--- config.mk ---
export PLATFORM = ihp-sg13g2
export DESIGN_NAME = uart_tx_arbiter_flat
export DESIGN_NICKNAME = d
export VERILOG_FILES = /design/src/rtl/uart_tx_arbiter_if.sv /design/src/rtl/uart_tx_arbiter.sv /design/src/flat_wrapper.sv
export SDC_FILE = /design/constraint.sdc
export NUM_CORES = 1
export LEC_CHECK = 0
export BUFFER_PORTS_ARGS = -buffer_cell sg13g2_buf_2
export CAP_MARGIN = 15
export CORE_UTILIZATION = 35
export CTS_BUF_LIST = sg13g2_buf_8
export DETAILED_ROUTE_END_ITERATION = 10
export SYNTH_ARGS = -nofsm -noshare
export SYNTH_HDL_FRONTEND = slang
export SYNTH_SLANG_ARGS = --single-unit
--- constraint.sdc ---
create_clock -name clk -period 1 [get_ports clk]
set_input_delay 0.15 -clock clk [delete_from_list [all_inputs] [get_ports clk]]
set_output_delay 0.15 -clock clk [all_outputs]
set_load 0.02 [all_outputs]
--- src/rtl/uart_tx_arbiter_if.sv ---
// uart_tx_arbiter_if: requester side and UART_tx side of the shared transmitter.
// The arbiter takes the slave modport; requesters/UART model take master.
interface uart_tx_arbiter_if #(
  parameter int NUM_REQ = 3,
  parameter int DATA_W  = 8
);
  localparam int GID_W = (NUM_REQ > 1) ? $clog2(NUM_REQ) : 1;

  logic [NUM_REQ-1:0]        req;
  logic [NUM_REQ*DATA_W-1:0] req_data;
  logic [NUM_REQ-1:0]        ack;
  logic                      trmt;
  logic [DATA_W-1:0]         tx_data;
  logic                      tx_done;
  logic                      busy;
  logic [GID_W-1:0]          grant_id;
  logic                      tx_err;

  modport master (
    output req, req_data, tx_done,
    input  ack, trmt, tx_data, busy, grant_id, tx_err
  );

  modport slave (
    input  req, req_data, tx_done,
    output ack, trmt, tx_data, busy, grant_id, tx_err
  );
endinterface

--- src/rtl/uart_tx_arbiter.sv ---
// uart_tx_arbiter: round-robin sharing of one UART_tx among NUM_REQ byte sources.
// Optional BUSY watchdog enabled by defining TX_TIMEOUT_EN.
module uart_tx_arbiter #(
  parameter int NUM_REQ     = 3,
  parameter int DATA_W      = 8,
  parameter int TIMEOUT_CYC = 65536
) (
  input logic              clk,
  input logic              rst,
  uart_tx_arbiter_if.slave bus
);
  localparam int GID_W = (NUM_REQ > 1) ? $clog2(NUM_REQ) : 1;
  localparam int SUM_W = GID_W + 1;

  typedef enum logic [1:0] {
    IDLE  = 2'd0,
    START = 2'd1,
    BUSY  = 2'd2
  } state_t;

  state_t state, state_nxt;

  logic [GID_W-1:0]     ptr;
  logic [GID_W-1:0]     ptr_nxt;
  logic [GID_W-1:0]     gid_q;
  logic [GID_W-1:0]     sel_idx;
  logic [DATA_W-1:0]    tx_data_q;
  logic [DATA_W-1:0]    sel_byte;
  logic [2*NUM_REQ-1:0] req2;
  logic [NUM_REQ-1:0]   rot;
  logic [SUM_W-1:0]     sel_sum;
  logic [SUM_W-1:0]     sel_wrap;
  logic                 sel_found;
  logic                 timeout;
  logic                 frame_end;

  // Rotate so bit 0 is the pointer; lowest set bit of rot is the winner.
  always_comb begin
    req2      = {bus.req, bus.req};
    rot       = NUM_REQ'(req2 >> ptr);
    sel_found = 1'b0;
    sel_sum   = '0;
    for (int k = NUM_REQ - 1; k >= 0; k--) begin
      if (rot[k]) begin
        sel_found = 1'b1;
        sel_sum   = {1'b0, ptr} + SUM_W'(k);
      end
    end
    sel_wrap = (sel_sum >= SUM_W'(NUM_REQ)) ?
               sel_sum - SUM_W'(NUM_REQ) : sel_sum;
    sel_idx  = sel_wrap[GID_W-1:0];
    sel_byte = '0;
    for (int i = 0; i < NUM_REQ; i++) begin
      if (sel_idx == GID_W'(i)) begin
        sel_byte = bus.req_data[i*DATA_W +: DATA_W];
      end
    end
  end

  assign ptr_nxt   = (gid_q == GID_W'(NUM_REQ - 1)) ?
                     '0 : gid_q + 1'b1;
  assign frame_end = bus.tx_done || timeout;

  always_comb begin
    state_nxt = IDLE;
    bus.trmt  = 1'b0;
    bus.busy  = 1'b0;
    bus.ack   = '0;
    case (state)
      IDLE: begin
        state_nxt = sel_found ? START : IDLE;
      end
      START: begin
        state_nxt = BUSY;
        bus.trmt  = 1'b1;
        bus.busy  = 1'b1;
        bus.ack   = NUM_REQ'(1) << gid_q;
      end
      BUSY: begin
        state_nxt = frame_end ? IDLE : BUSY;
        bus.busy  = 1'b1;
      end
      default: begin
        state_nxt = IDLE;
      end
    endcase
  end

  always_ff @(posedge clk or posedge rst) begin
    if (rst) begin
      state     <= IDLE;
      ptr       <= '0;
      gid_q     <= '0;
      tx_data_q <= '0;
    end else begin
      state <= state_nxt;
      if (state == IDLE && sel_found) begin
        tx_data_q <= sel_byte;
        gid_q     <= sel_idx;
      end
      if (state == BUSY && frame_end) begin
        ptr <= ptr_nxt;
      end
    end
  end

  assign bus.tx_data  = tx_data_q;
  assign bus.grant_id = gid_q;

`ifdef TX_TIMEOUT_EN
  localparam int CNT_W = $clog2(TIMEOUT_CYC + 1);

  logic [CNT_W-1:0] cnt;
  logic             tx_err_q;

  // cnt is 0 in the first BUSY cycle; a tx_done on the limit cycle wins.
  always_ff @(posedge clk or posedge rst) begin
    if (rst) begin
      cnt      <= '0;
      tx_err_q <= 1'b0;
    end else begin
      cnt      <= (state == BUSY) ? cnt + 1'b1 : '0;
      tx_err_q <= timeout && !bus.tx_done;
    end
  end

  assign timeout    = (state == BUSY) &&
                      (cnt == CNT_W'(TIMEOUT_CYC - 1));
  assign bus.tx_err = tx_err_q;
`else
  assign timeout    = 1'b0;
  assign bus.tx_err = 1'b0;
`endif

endmodule
--- src/flat_wrapper.sv ---
// flat-port wrapper written by rule: the top's interface ports become plain ports
module uart_tx_arbiter_flat 
#(
  parameter int NUM_REQ     = 3,
  parameter int DATA_W      = 8,
  parameter int TIMEOUT_CYC = 65536
)
  (clk, rst, bus_req, bus_req_data, bus_tx_done, bus_ack, bus_trmt, bus_tx_data, bus_busy, bus_grant_id, bus_tx_err);
  uart_tx_arbiter_if #(.NUM_REQ(NUM_REQ), .DATA_W(DATA_W)) bus_i ();
  input logic clk;
  input logic rst;
  input wire logic [$bits(bus_i.req)-1:0] bus_req;
  input wire logic [$bits(bus_i.req_data)-1:0] bus_req_data;
  input wire logic [$bits(bus_i.tx_done)-1:0] bus_tx_done;
  output wire logic [$bits(bus_i.ack)-1:0] bus_ack;
  output wire logic [$bits(bus_i.trmt)-1:0] bus_trmt;
  output wire logic [$bits(bus_i.tx_data)-1:0] bus_tx_data;
  output wire logic [$bits(bus_i.busy)-1:0] bus_busy;
  output wire logic [$bits(bus_i.grant_id)-1:0] bus_grant_id;
  output wire logic [$bits(bus_i.tx_err)-1:0] bus_tx_err;
  assign bus_i.req = bus_req;
  assign bus_i.req_data = bus_req_data;
  assign bus_i.tx_done = bus_tx_done;
  assign bus_ack = bus_i.ack;
  assign bus_trmt = bus_i.trmt;
  assign bus_tx_data = bus_i.tx_data;
  assign bus_busy = bus_i.busy;
  assign bus_grant_id = bus_i.grant_id;
  assign bus_tx_err = bus_i.tx_err;
  uart_tx_arbiter #(.NUM_REQ(NUM_REQ), .DATA_W(DATA_W), .TIMEOUT_CYC(TIMEOUT_CYC)) u_core (.clk(clk), .rst(rst), .bus(bus_i));
endmodule
--- ihp-sg13g2_excerpts/config.mk ---
# From ihp-sg13g2/config.mk (excerpt)
# The design's config.mk overrides what is set with ?=.
export DONT_USE_CELLS += \
sg13g2_lgcp_1 \
sg13g2_sighold \
sg13g2_slgcp_1 \
sg13g2_dfrbp_2
export IO_PLACER_V ?= Metal2
export IO_PLACER_H ?= Metal3
export MIN_ROUTING_LAYER    ?= Metal2
export MAX_ROUTING_LAYER    ?= Metal5
--- ihp-sg13g2_excerpts/tech.lef ---
# From ihp-sg13g2/lef/sg13g2_tech.lef (excerpt)
LAYER Metal2
  TYPE ROUTING ;
  DIRECTION VERTICAL ;
  PITCH 0.48 ;
  WIDTH 0.20 ;
END Metal2
LAYER Metal3
  TYPE ROUTING ;
  DIRECTION HORIZONTAL ;
  PITCH 0.42 ;
  WIDTH 0.20 ;
END Metal3
LAYER Metal4
  TYPE ROUTING ;
  DIRECTION VERTICAL ;
  PITCH 0.48 ;
  WIDTH 0.20 ;
END Metal4
LAYER Metal5
  TYPE ROUTING ;
  DIRECTION HORIZONTAL ;
  PITCH 0.42 ;
  WIDTH 0.20 ;
END Metal5
# From ihp-sg13g2/lef/sg13g2_stdcell.lef (excerpt)
SITE CoreSite
  CLASS CORE ;
  SIZE 0.48 BY 3.78 ;
END CoreSite
--- ihp-sg13g2_excerpts/setRC.tcl ---
# From ihp-sg13g2/setRC.tcl (excerpt)
# Resistance in kohm and capacitance in pF, per um of wire. Final timing uses extracted values instead.
set_layer_rc -layer Metal2 -resistance 2.53519E-03 -capacitance 1.69121E-04
set_layer_rc -layer Metal3 -resistance 1.54329E-03 -capacitance 1.82832E-04
set_layer_rc -layer Metal4 -resistance 6.31424E-04 -capacitance 1.66454E-04
set_layer_rc -layer Metal5 -resistance 6.84051E-04 -capacitance 8.57431E-05
set_wire_rc -signal -resistance 2.07259E-03 -capacitance 1.73072E-04
set_wire_rc -clock -resistance 2.48603E-03 -capacitance 1.44812E-04
--- ihp-sg13g2_excerpts/cells.lib ---
/* Excerpt of the cell library that the flow read, with its values unchanged. It holds, for a
   selection of cell families, the type with the most instances after synthesis of the first run.
   Some cells of the worst setup path after layout of the first run are included. Some of that
   path's arcs have their delay table, with only the index points near the path's slews and loads.
   Everything else is left out. */
/* ihp-sg13g2/lib/sg13g2_stdcell_typ_1p20V_25C.lib */
library (sg13g2_stdcell_typ_1p20V_25C) {
  delay_model : table_lookup;
  capacitive_load_unit (1,pf);
  leakage_power_unit : "1pW";
  time_unit : "1ns";
  voltage_unit : "1V";
  input_threshold_pct_fall : 50;
  input_threshold_pct_rise : 50;
  nom_temperature : 25;
  nom_voltage : 1.2;
  output_threshold_pct_fall : 50;
  output_threshold_pct_rise : 50;
  slew_lower_threshold_pct_fall : 20;
  slew_lower_threshold_pct_rise : 20;
  slew_upper_threshold_pct_fall : 80;
  slew_upper_threshold_pct_rise : 80;
  operating_conditions (sg13g2_stdcell_typ_1p20V_25C) {
    process : 1;
    temperature : 25;
    voltage : 1.2;
  }
  lu_table_template (TIMING_DELAY_7x7ds1) {
    variable_1 : input_net_transition;
    variable_2 : total_output_net_capacitance;
  }
  cell (sg13g2_buf_1) {
    area : 7.2576;
    pin (X) {
      direction : "output";
      function : "A";
      max_capacitance : 0.3;
      timing () {
        related_pin : "A";
        timing_sense : positive_unate;
        timing_type : combinational;
        cell_rise (TIMING_DELAY_7x7ds1) {
          index_1 ("0.0186, 0.0966, 0.174");
          index_2 ("0.001, 0.0234");
          values ( \
            "0.0497009, 0.115315", \
            "0.0829743, 0.149228", \
            "0.103788, 0.170779" \
          );
        }
      }
    }
    pin (A) {
      direction : "input";
      capacitance : 0.00226339;
    }
  }
  cell (sg13g2_dfrbpq_1) {
    area : 48.9888;
    cell_leakage_power : 510.516;
    pin (Q) {
      direction : "output";
      function : "IQ";
      max_capacitance : 0.3;
    }
    pin (CLK) {
      direction : "input";
      capacitance : 0.00276968;
    }
    pin (D) {
      direction : "input";
      capacitance : 0.00141962;
    }
    pin (RESET_B) {
      direction : "input";
      capacitance : 0.00508666;
    }
    ff (IQ,IQN) {
      clear : "RESET_B'";
      clocked_on : "CLK";
      next_state : "D";
    }
  }
  cell (sg13g2_dfrbpq_2) {
    area : 50.8032;
    pin (Q) {
      direction : "output";
      function : "IQ";
      max_capacitance : 0.6;
      timing () {
        related_pin : "CLK";
        timing_sense : non_unate;
        timing_type : rising_edge;
        cell_rise (TIMING_DELAY_7x7ds1) {
          index_1 ("0.0186, 0.0966, 0.174");
          index_2 ("0.001, 0.0468");
          values ( \
            "0.167479, 0.239245", \
            "0.205028, 0.276785", \
            "0.230715, 0.302456" \
          );
        }
      }
    }
    pin (CLK) {
      direction : "input";
      capacitance : 0.00277906;
    }
    pin (D) {
      direction : "input";
      capacitance : 0.00142328;
    }
    pin (RESET_B) {
      direction : "input";
      capacitance : 0.00513072;
    }
    ff (IQ,IQN) {
      clear : "RESET_B'";
      clocked_on : "CLK";
      next_state : "D";
    }
  }
  cell (sg13g2_inv_1) {
    area : 5.4432;
    cell_leakage_power : 63.0032;
    pin (Y) {
      direction : "output";
      function : "!(A)";
      max_capacitance : 0.3;
    }
    pin (A) {
      direction : "input";
      capacitance : 0.00286745;
    }
  }
  cell (sg13g2_nand2b_2) {
    area : 14.5152;
    pin (Y) {
      direction : "output";
      function : "!(!A_N*B)";
      max_capacitance : 0.6;
      timing () {
        related_pin : "B";
        timing_sense : negative_unate;
        timing_type : combinational;
        cell_fall (TIMING_DELAY_7x7ds1) {
          index_1 ("0.0186, 0.0966, 0.174");
          index_2 ("0.001, 0.0468, 0.078");
          values ( \
            "0.0274965, 0.129096, 0.195818", \
            "0.0485484, 0.170376, 0.237851", \
            "0.0602434, 0.206255, 0.277839" \
          );
        }
      }
    }
    pin (A_N) {
      direction : "input";
      capacitance : 0.00219968;
    }
    pin (B) {
      direction : "input";
      capacitance : 0.00561566;
    }
  }
  cell (sg13g2_o21ai_1) {
    area : 9.072;
    cell_leakage_power : 126.64;
    pin (Y) {
      direction : "output";
      function : "!((A1+A2)*B1)";
      max_capacitance : 0.3;
      timing () {
        related_pin : "A1";
        timing_sense : negative_unate;
        timing_type : combinational;
        cell_fall (TIMING_DELAY_7x7ds1) {
          index_1 ("0.0186, 0.0966, 0.174");
          index_2 ("0.001, 0.0234");
          values ( \
            "0.0463427, 0.141384", \
            "0.0732122, 0.176555", \
            "0.089886, 0.206298" \
          );
        }
      }
    }
    pin (A1) {
      direction : "input";
      capacitance : 0.00337155;
    }
    pin (A2) {
      direction : "input";
      capacitance : 0.0033406;
    }
    pin (B1) {
      direction : "input";
      capacitance : 0.00320963;
    }
  }
}
-- Yosys cells after proc, flatten, opt, wreduce, memory -nomap -nowiden
Index checks and enable logic that the tools add are counted.
- register bits after elaboration: 14
- bits of input ports: 30
- output and inout bits: 16
- logic and storage cells: 38
- add/sub/neg operators: 4
- $lt $le $gt $ge: 1
- eq/ne operators: 5
- shift-type cells: 2
- muxes and demuxes: 17
- reductions and logical operators: 5
- operator list (cell ; number):
    two-way mux 8 bit ; 3
    two-way mux 3 bit ; 4
    == test 2 bit, second input constant ; 3
    two-way mux 1 bit ; 6
    two-way mux 2 bit ; 3
    one-hot mux 2 bit (3 select lines) ; 1
    right shift 6 x 2 -> 3 bit ; 1
    == test 2 x 1 -> 1 bit, second input constant ; 2
    zero test 2 bit ; 2
    adder 2 x 1 -> 3 bit, second input constant ; 1
    adder 2 x 2 -> 3 bit, second input constant ; 1
    >= comparator 3 x 2 -> 1 bit, second input constant ; 1
    left shift 1 x 2 -> 3 bit, first input constant ; 1
    adder 2 x 1 -> 2 bit, second input constant ; 1
    logical AND 1 bit ; 2
    OR reduction 2 bit ; 1
    subtractor 2 bit, second input constant ; 1

-- Depth between registers and ports, before layout
Gate-level depths: netlist of the first run.
- depth in word-level cells: 10
- mapped depth: 5
- gate-level depth less buffers: 5

-- Worst setup path before layout of the first run
OpenSTA, ideal clock, no wires.
- path kind: flip-flop to flip-flop
- start: register u_core.ptr[1]
- end: register u_core.tx_data_q[0] (netlist: u_core.bus.tx_data[0])
- library setup time: 128 ps
- arrival: 787 ps
- data required time: 872 ps
- setup slack: 84 ps
- stages on the path, launching flop included: 6
- buffers on the path: 0
- clock period less this slack: 916 ps
- path through: dfrbpq_1 > nand2b_1 > nand2_1 > o21ai_1 > a221oi_1 > o21ai_1
- cells in the longest elaborated chain, start to end: 10
- elaborated cells between the ends (all ways): 19
- those cells by class: add/sub (3); order compare (1); eq/ne (2); shift (1); mux (10); reduce/logical (2)
- ends and longest elaborated chain (element ; line ; text):
    start: declaration ; uart_tx_arbiter.sv:23 ; logic [GID_W-1:0] ptr;
    start signal: assignment ; uart_tx_arbiter.sv:102 ; ptr <= ptr_nxt;
    adder 2 x 2 -> 3 bit / right shift 6 x 2 -> 3 bit (equally long branches) ; uart_tx_arbiter.sv:46, uart_tx_arbiter.sv:40 ;
    two-way mux 3 bit (3 in series) ; uart_tx_arbiter.sv:44 ; if (rot[k]) begin
    >= comparator 3 x 2 -> 1 bit / subtractor 2 bit (equally long branches) ; uart_tx_arbiter.sv:49, uart_tx_arbiter.sv:50 ;
    two-way mux 2 bit ; uart_tx_arbiter.sv:49 ; sel_wrap = (sel_sum >= SUM_W'(NUM_REQ)) ?
    zero test 2 bit ; uart_tx_arbiter.sv:54 ; if (sel_idx == GID_W'(i)) begin
    two-way mux 8 bit (3 in series) ; uart_tx_arbiter.sv:54 ;
    end signal: assignment ; uart_tx_arbiter.sv:98 ; tx_data_q <= sel_byte;
    end: declaration ; uart_tx_arbiter.sv:27 ; logic [DATA_W-1:0] tx_data_q;
Parallel ways exist; a longest one is shown, timed or not.
A chain may end at the register's enable or synchronous reset.

-- Final worst setup path of the first run
- start: register u_core.ptr[1]
- end: register u_core.tx_data_q[3] (netlist: u_core.bus.tx_data[3])
Same word-level chain as after synthesis.

-- Use of the excerpt's cells after synthesis of the first run
- instances and area (library cell ; number ; total area (um^2)):
    dfrbpq_1 ; 14 ; 685.8
    o21ai_1 ; 10 ; 90.7
    inv_1 ; 10 ; 54.4
    buf_1 ; 2 ; 14.5
    types not in the excerpt (17) ; 49 ; 504.2
    total ; 85 ; 1349.7

-- Cell delays on the worst setup path of the routed design of the first run
Loads are pin plus wire capacitance. Wire resistance can move a delay away from a plain table lookup.
- path kind: flip-flop to flip-flop
- launch clock arrival: 0.1252 ns
- arcs (library cell ; timing arc ; transitions ; wire delay to the input (ns) ; input transition (ns) ; output load (pF) ; cell delay (ns) ; arrival at the output (ns)):
    dfrbpq_2 ; CLK to Q ; rise to rise ; 0.0000 ; 0.0284 ; 0.0129 ; 0.1908 ; 0.3161
    buf_1 ; A to X ; rise to rise ; 0.0000 ; 0.0398 ; 0.0074 ; 0.0775 ; 0.3936
    nand2b_2 ; B to Y ; rise to fall ; 0.0001 ; 0.0395 ; 0.0076 ; 0.0486 ; 0.4424
    nor2_1 ; B to Y ; fall to rise ; 0.0000 ; 0.0380 ; 0.0062 ; 0.0727 ; 0.5151
    o21ai_1 ; A1 to Y ; rise to fall ; 0.0001 ; 0.0701 ; 0.0105 ; 0.1067 ; 0.6219
    buf_8 ; A to X ; fall to fall ; 0.0002 ; 0.0813 ; 0.0445 ; 0.1081 ; 0.7302
    a221oi_1 ; B1 to Y ; fall to rise ; 0.0006 ; 0.0328 ; 0.0091 ; 0.1730 ; 0.9038
    o21ai_1 ; A2 to Y ; rise to fall ; 0.0001 ; 0.1758 ; 0.0024 ; 0.0830 ; 0.9869
- arrival: 0.9870 ns
- data required time: 1.0082 ns
- setup slack: 0.0213 ns

==> out/results.txt, run 1 <==
Ports: 46
Hold_buf cts: 0
First-pass GRT wire length: 5610 um
Clock slew at reported path FFs: 0.03 ns
Max Slew Vio Count: 0
# nets final: 174
Comb pwr share: 0.407
Cell row count: 16
Sequential share of the synthesized area: 0.508
Fin util: 0.526
Fillcell total: 224
Routed wl Metal4: 95 um
Initial antenna violation count: 0
DRC violations left: 0
Fmax: 1.02 GHz
Synthesized Nets: 115
PortBufs: 44
CTS max path bufs: 2
Slew at the pin with the worst max-slew slack: 0.211 ns
P&R area growth vs syn: 44.8%
Yosys top cell by area: dfrbpq_1
Max-Cap Viols: 0
Pwr per Cell Area: 1380 nW/um^2
Max IR drop VDD: 7.45 mV
Number of global-route vias before repair: 841
Well Taps: 0
Max Fanout on Critical Path: 8
DIE AREA: 9430 um^2
Clk Latency, worst-skew pair: 0.13 ns
Status: finished, final reports clean
Mean Syn Cell Area: 15.9 um^2
WL/cell: 25.5 um
Clock root buffer: buf_8
Final WL: 3620 um
Worst Setup Start Kind: flop
Num CTS Buffers: 3
P_leak: 121 nW
Crit path time final: 0.979 ns
Largest family of logic cells by synthesized area: compound AO/OA/AOI/OAI gates
Cell variety after synth: 21
Die height: 97.1 um
Synth top area share: 0.508
Die extent in x: 97.1 um
Req. time, crit path: 1.01 ns
Core area: 3720 um^2
Tightest Hold Check Type: primary input to flop
Net Sw Frac: 0.317
RSZ-0062 raised after global routing: yes
Final Hold Fails: 0
Max-fanout violation count: 0
Sequential share of power: 0.464
Largest net degree at the start of global routing: 9
Xor/xnor cell area share of the yosys netlist: 0
Final setup viols: 0
Mux contribution to synthesized area: 0.0134
Initial DRT Pass Iterations: 4
DRT antenna net count: 0
Via count: 830
Sw Pwr: 0.856 mW
Clock power share: 0.129
Placer's final routability congestion estimate: 0.546
Crit Path Category: flop to flop
Int Pwr: 1.84 mW
Vias per Instance: 5.85
Gr ovfl total: 0
Period utilization: 0.979
Post-synthesis compound-gate area fraction: 0.235
Ys Warns: 1
CTS sink count: 14
H-tree depth: 1
Initial Util: 0.363
Layout Skew: 0.00191 ns
Antenna cells: 0
Worst setup EP type: flop
Post-synthesis simple-gate area fraction: 0.180
Share of cells above drive strength 1: 0.408
Mapped Area: 1350 um^2
DRT iter0 DRCs: 57
#FFs+latches synth: 14
Synth Instances: 85
HPWL after DPL: 2950 um
Routed Metal2 length: 2140 um
GR Util All Layers: 0.0548
Critical Path AT: 0.99 ns
Metal3 wire len: 1380 um
CTS tree: built
Max_slew headroom: 0.916
Synth area leaders: dfrbpq_1 (51%), a221oi_1 (7.5%), o21ai_1 (6.7%), inv_1 (4.0%), nand3_1 (4.0%)
Total power: 2.70 mW
==> final timing paths <==
check,from,to,slack (ns),depth (start not counted)
max,u_core.ptr[1],u_core.bus.tx_data[3],0.02,7
min,bus_tx_done,u_core.state[1],0.18,2
max reg2reg,u_core.ptr[1],u_core.bus.tx_data[3],0.02,7
min reg2reg,u_core.bus.tx_data[4],u_core.bus.tx_data[4],0.30,2
max in group asynchronous,rst,u_core.bus.tx_data[2],0.48,3
min in group asynchronous,rst,u_core.state[1],0.40,2
==> registers in the layout, indices dropped and copies added (netlist names) <==
| name | cells |
|---|---|
| u_core.bus.tx_data | 8 |
| u_core.bus.grant_id | 2 |
| u_core.ptr | 2 |
| u_core.state | 2 |
==> synthesized netlist by cell type <==
cell type / number
dfrbpq_1: 14
inv_1: 10
o21ai_1: 10
a221oi_1: 7
nor2_1: 7
nand3_1: 6
a22oi_1: 5
nand2_1: 4
nand2b_1: 4
a21o_1: 3
nor3_1: 3
a21oi_1: 2
buf_1: 2
a21oi_2: 1
and3_1: 1
buf_2: 1
mux2_1: 1
nand3b_1: 1
nor2_2: 1
or2_1: 1
tielo: 1
==> what timing repair did <==
item | in CTS | in global routing
gates resized for setup | 1 | 3
setup endpoints to repair | 6 | 8
pin swaps | 4 | 13
setup buffers | 1 | 3
==> power groups by stage <==
stage	Sequential (mW)	Combinational, mW	Clock (mW)
final	1.25	1.10	0.348
after global routing	1.28	1.22	0.375
after CTS	1.25	1.07	0.357
after detailed placement	1.26	1.05	0
after global placement	1.25	1.04	0
after floorplan	1.34	0.506	0
==> cells in the final DEF (no fill, tap or decap) <==
master	n
buf_2	47
dfrbpq_1	12
o21ai_1	10
inv_1	10
a221oi_1	7
nor2_1	7
buf_1	7
nand3_1	6
buf_8	6
a22oi_1	5
nand2_1	4
a21o_1	3
nand2b_1	3
nor3_1	3
a21oi_1	2
dfrbpq_2	2
or2_1	1
nor2_2	1
nand2b_2	1
a21oi_2	1
nand3b_1	1
and3_1	1
mux2_1	1
tielo	1
==> kinds of logic after synthesis <==
family | count (synthesis)
compound gates | 28
other cells | 1
buf+inv | 13
flops | 14
simple gates | 28
mux | 1
==> worst max-delay path, stage by stage (launching register included) <==
cell and delay [ns]:
dfrbpq_2 0.19, buf_1 0.08, nand2b_2 0.05, nor2_1 0.07
o21ai_1 0.11, buf_8 0.11, a221oi_1 0.17, o21ai_1 0.08
==> per-stage QoR <==
stage          hold slack (ns)  worst slack [ns]  instance area [um^2]  instances  setup TNS [ns]
2_1_floorplan            0.231            0.0845                  1350         85               0
3_3_place_gp             0.298            0.0142                  1840        135               0
3_5_place_dp             0.289           -0.0292                  1840        135         -0.0833
4_1_cts                  0.178          -0.00235                  1920        139        -0.00235
5_1_grt                  0.190           -0.0667                  1950        142          -0.262
6_report                 0.177            0.0213                  1950        142               0
==> cell type report <==
| cell class | instances | area, um^2 | area share |
|---|---|---|---|
| flip-flops and latches | 14 | 689 | 0.353 |
| multi-input cells | 57 | 584 | 0.299 |
| repair buffers | 57 | 548 | 0.280 |
| clock buffers | 3 | 70.8 | 0.0362 |
| inverters | 10 | 54.4 | 0.0279 |
| tie cells | 1 | 7.26 | 0.00371 |
==> metal layers <==
layer / up-vias / track usage / part of all wire
Metal4: 0 / 0 / 0.026
Metal2: 371 / 0.150 / 0.59
Metal3: 28 / 0.0785 / 0.38
Metal1: 431 / - / -
Metal5: - / 0 / 0
Power figures use the tool's default switching activity.
==> run 2, diff against run 1 <==
Settings changed: BUFFER_PORTS_ARGS -buffer_cell sg13g2_buf_2 to -buffer_cell sg13g2_buf_4.
==> run 2 against run 1 <==
Against the previous run: global-route usage barely moved; hold slack improved by 0.0076 ns; sequential share of layout area shrank 3.7 points; maximum frequency increased by 0.35%; critical path type unchanged.
==> out/results.txt, run 2 (synthesis results as in run 1) <==
Status: finished, final reports clean
Max-Cap Viols: 0
Max-fanout violation count: 0
Max Slew Vio Count: 0
DIE AREA: 9430 um^2
Initial Util: 0.363
Num CTS Buffers: 3
Final setup viols: 0
PnR worst setup slack: 0.0247 ns
Metal3 usage: 0.0745
Die extent in x: 97.1 um
Share of cells above drive strength 1: 0.426
Initial DRT Pass Iterations: 4
WL/cell: 26.3 um
Fin util: 0.587
Dpl cell area: 2060 um^2
Routed wl Metal4: 30 um
# nets final: 173
Worst slack at placement: -0.0451 ns
DRT iter0 DRCs: 46
Vias per Instance: 5.52
Metal2 usage: 0.156
Initial antenna violation count: 0
DRC violations left: 0
P_leak: 114 nW
TNS Setup: 0 ns
Placed cell count: 134
Layout Skew: 0.000455 ns
Slew at the pin with the worst max-slew slack: 0.196 ns
DRT antenna net count: 0
H-tree depth: 1
Core area: 3720 um^2
P&R area growth vs syn: 61.7%
Max IR drop VDD: 12.5 mV
CP max-delay cell: dfrbpq_2
CTS max path bufs: 2
Placer's final routability congestion estimate: 0.525
Commonest non-fill, non-tap cell in the layout: buf_4
Well Taps: 0
Crit Path Category: flop to flop
Clock root buffer: buf_8
GR Util All Layers: 0.0549
First-pass GRT wire length: 5700 um
Clk Latency, worst-skew pair: 0.13 ns
Max Fanout on Critical Path: 5
Gr ovfl total: 0
PortBufs: 44
Worst Setup Start Kind: flop
Via count: 779
Routed Metal2 length: 2300 um
GRT Max-Usage Layer: Metal2
Post-route cell area: 2180 um^2
Critical Path AT: 0.97 ns
Final WL: 3710 um
Fmax: 1.03 GHz
Metal3 wire len: 1380 um
Final Hold Fails: 0
Fillcell total: 207
Most frequent cells in the layout: buf_4 (45), dfrbpq_1 (12), o21ai_1 (10), inv_1 (10), a221oi_1 (7)
Worst path max stage delay: 0.19 ns
CP most frequent cell: a221oi_1
Crit path time final: 0.975 ns
RSZ-0062 raised after global routing: yes
Number of global-route vias before repair: 861
Largest net degree at the start of global routing: 9
Req. time, crit path: 0.99 ns
Flip-flop count of the largest register after layout: 8
CTS tree: built
Tightest Hold Check Type: primary input to flop
GR Layer Usage Metal4: 0
Ports: 46
Period utilization: 0.975
Cell row count: 16
Max_slew headroom: 0.922
Total power: 2.84 mW
Clock slew at reported path FFs: 0.03 ns
Die height: 97.1 um
Non-Filler Instances: 141
Worst setup EP type: flop
Pwr per Cell Area: 1300 nW/um^2
Antenna cells: 0
HPWL after DPL: 3050 um
CTS sink count: 14
Critical path, cell by cell: a21o_1, a221oi_1, buf_2, a221oi_1, o21ai_1
Worst hold slack: 0.185 ns
## run 2: cell types whose count changed in the layout (fill, tap and decap cells not counted), sizes merged
cell  change
buf       -1
## run 2: layer usage
metal   vias up  part of all wire
Metal1      427                 -
Metal2      346              0.62
Metal3        6              0.37
Metal4        0            0.0081
Metal5        -                 0
## run 2: repair_timing
item | 4_1_cts | 5_1_grt
gates cloned | 0 | 0
resized for setup | 2 | 5
hold buffers | 0 | 0
pin swaps | 3 | 13
hold endpoints to repair | 0 | 0
setup buffers | 0 | 4
setup endpoints to repair | 1 | 8
## run 2: cell type report
class	instances	area, um^2	area share
repair buffers	56	773	0.354
flip-flops and latches	14	689	0.316
multi-input cells	57	588	0.269
clock buffers	3	70.8	0.0324
inverters	10	54.4	0.0249
tie cells	1	7.26	0.00333
## run 2: final timing paths
path                       slack (ns)             startpoint               endpoint  cells after the start
max                              0.02          u_core.ptr[1]  u_core.bus.tx_data[0]                      5
min                              0.18            bus_tx_done        u_core.state[1]                      2
max reg2reg                      0.02          u_core.ptr[1]  u_core.bus.tx_data[0]                      5
min reg2reg                      0.31  u_core.bus.tx_data[2]  u_core.bus.tx_data[2]                      2
max in group asynchronous        0.43                    rst  u_core.bus.tx_data[7]                      3
min in group asynchronous        0.38                    rst          u_core.ptr[1]                      2
## run 2: worst max-delay path: cells and delay by family, from the launching register on
kind / cells / cell delay [ns]
DFF: 1 / 0.19
AOI/OAI and AO/OA: 4 / 0.50
buffers and inverters: 1 / 0.16
## run 2: report_power, final
part / internal, mW / switching [mW]
clock network: 0.222 / 0.130
logic: 0.616 / 0.607
registers: 1.14 / 0.127
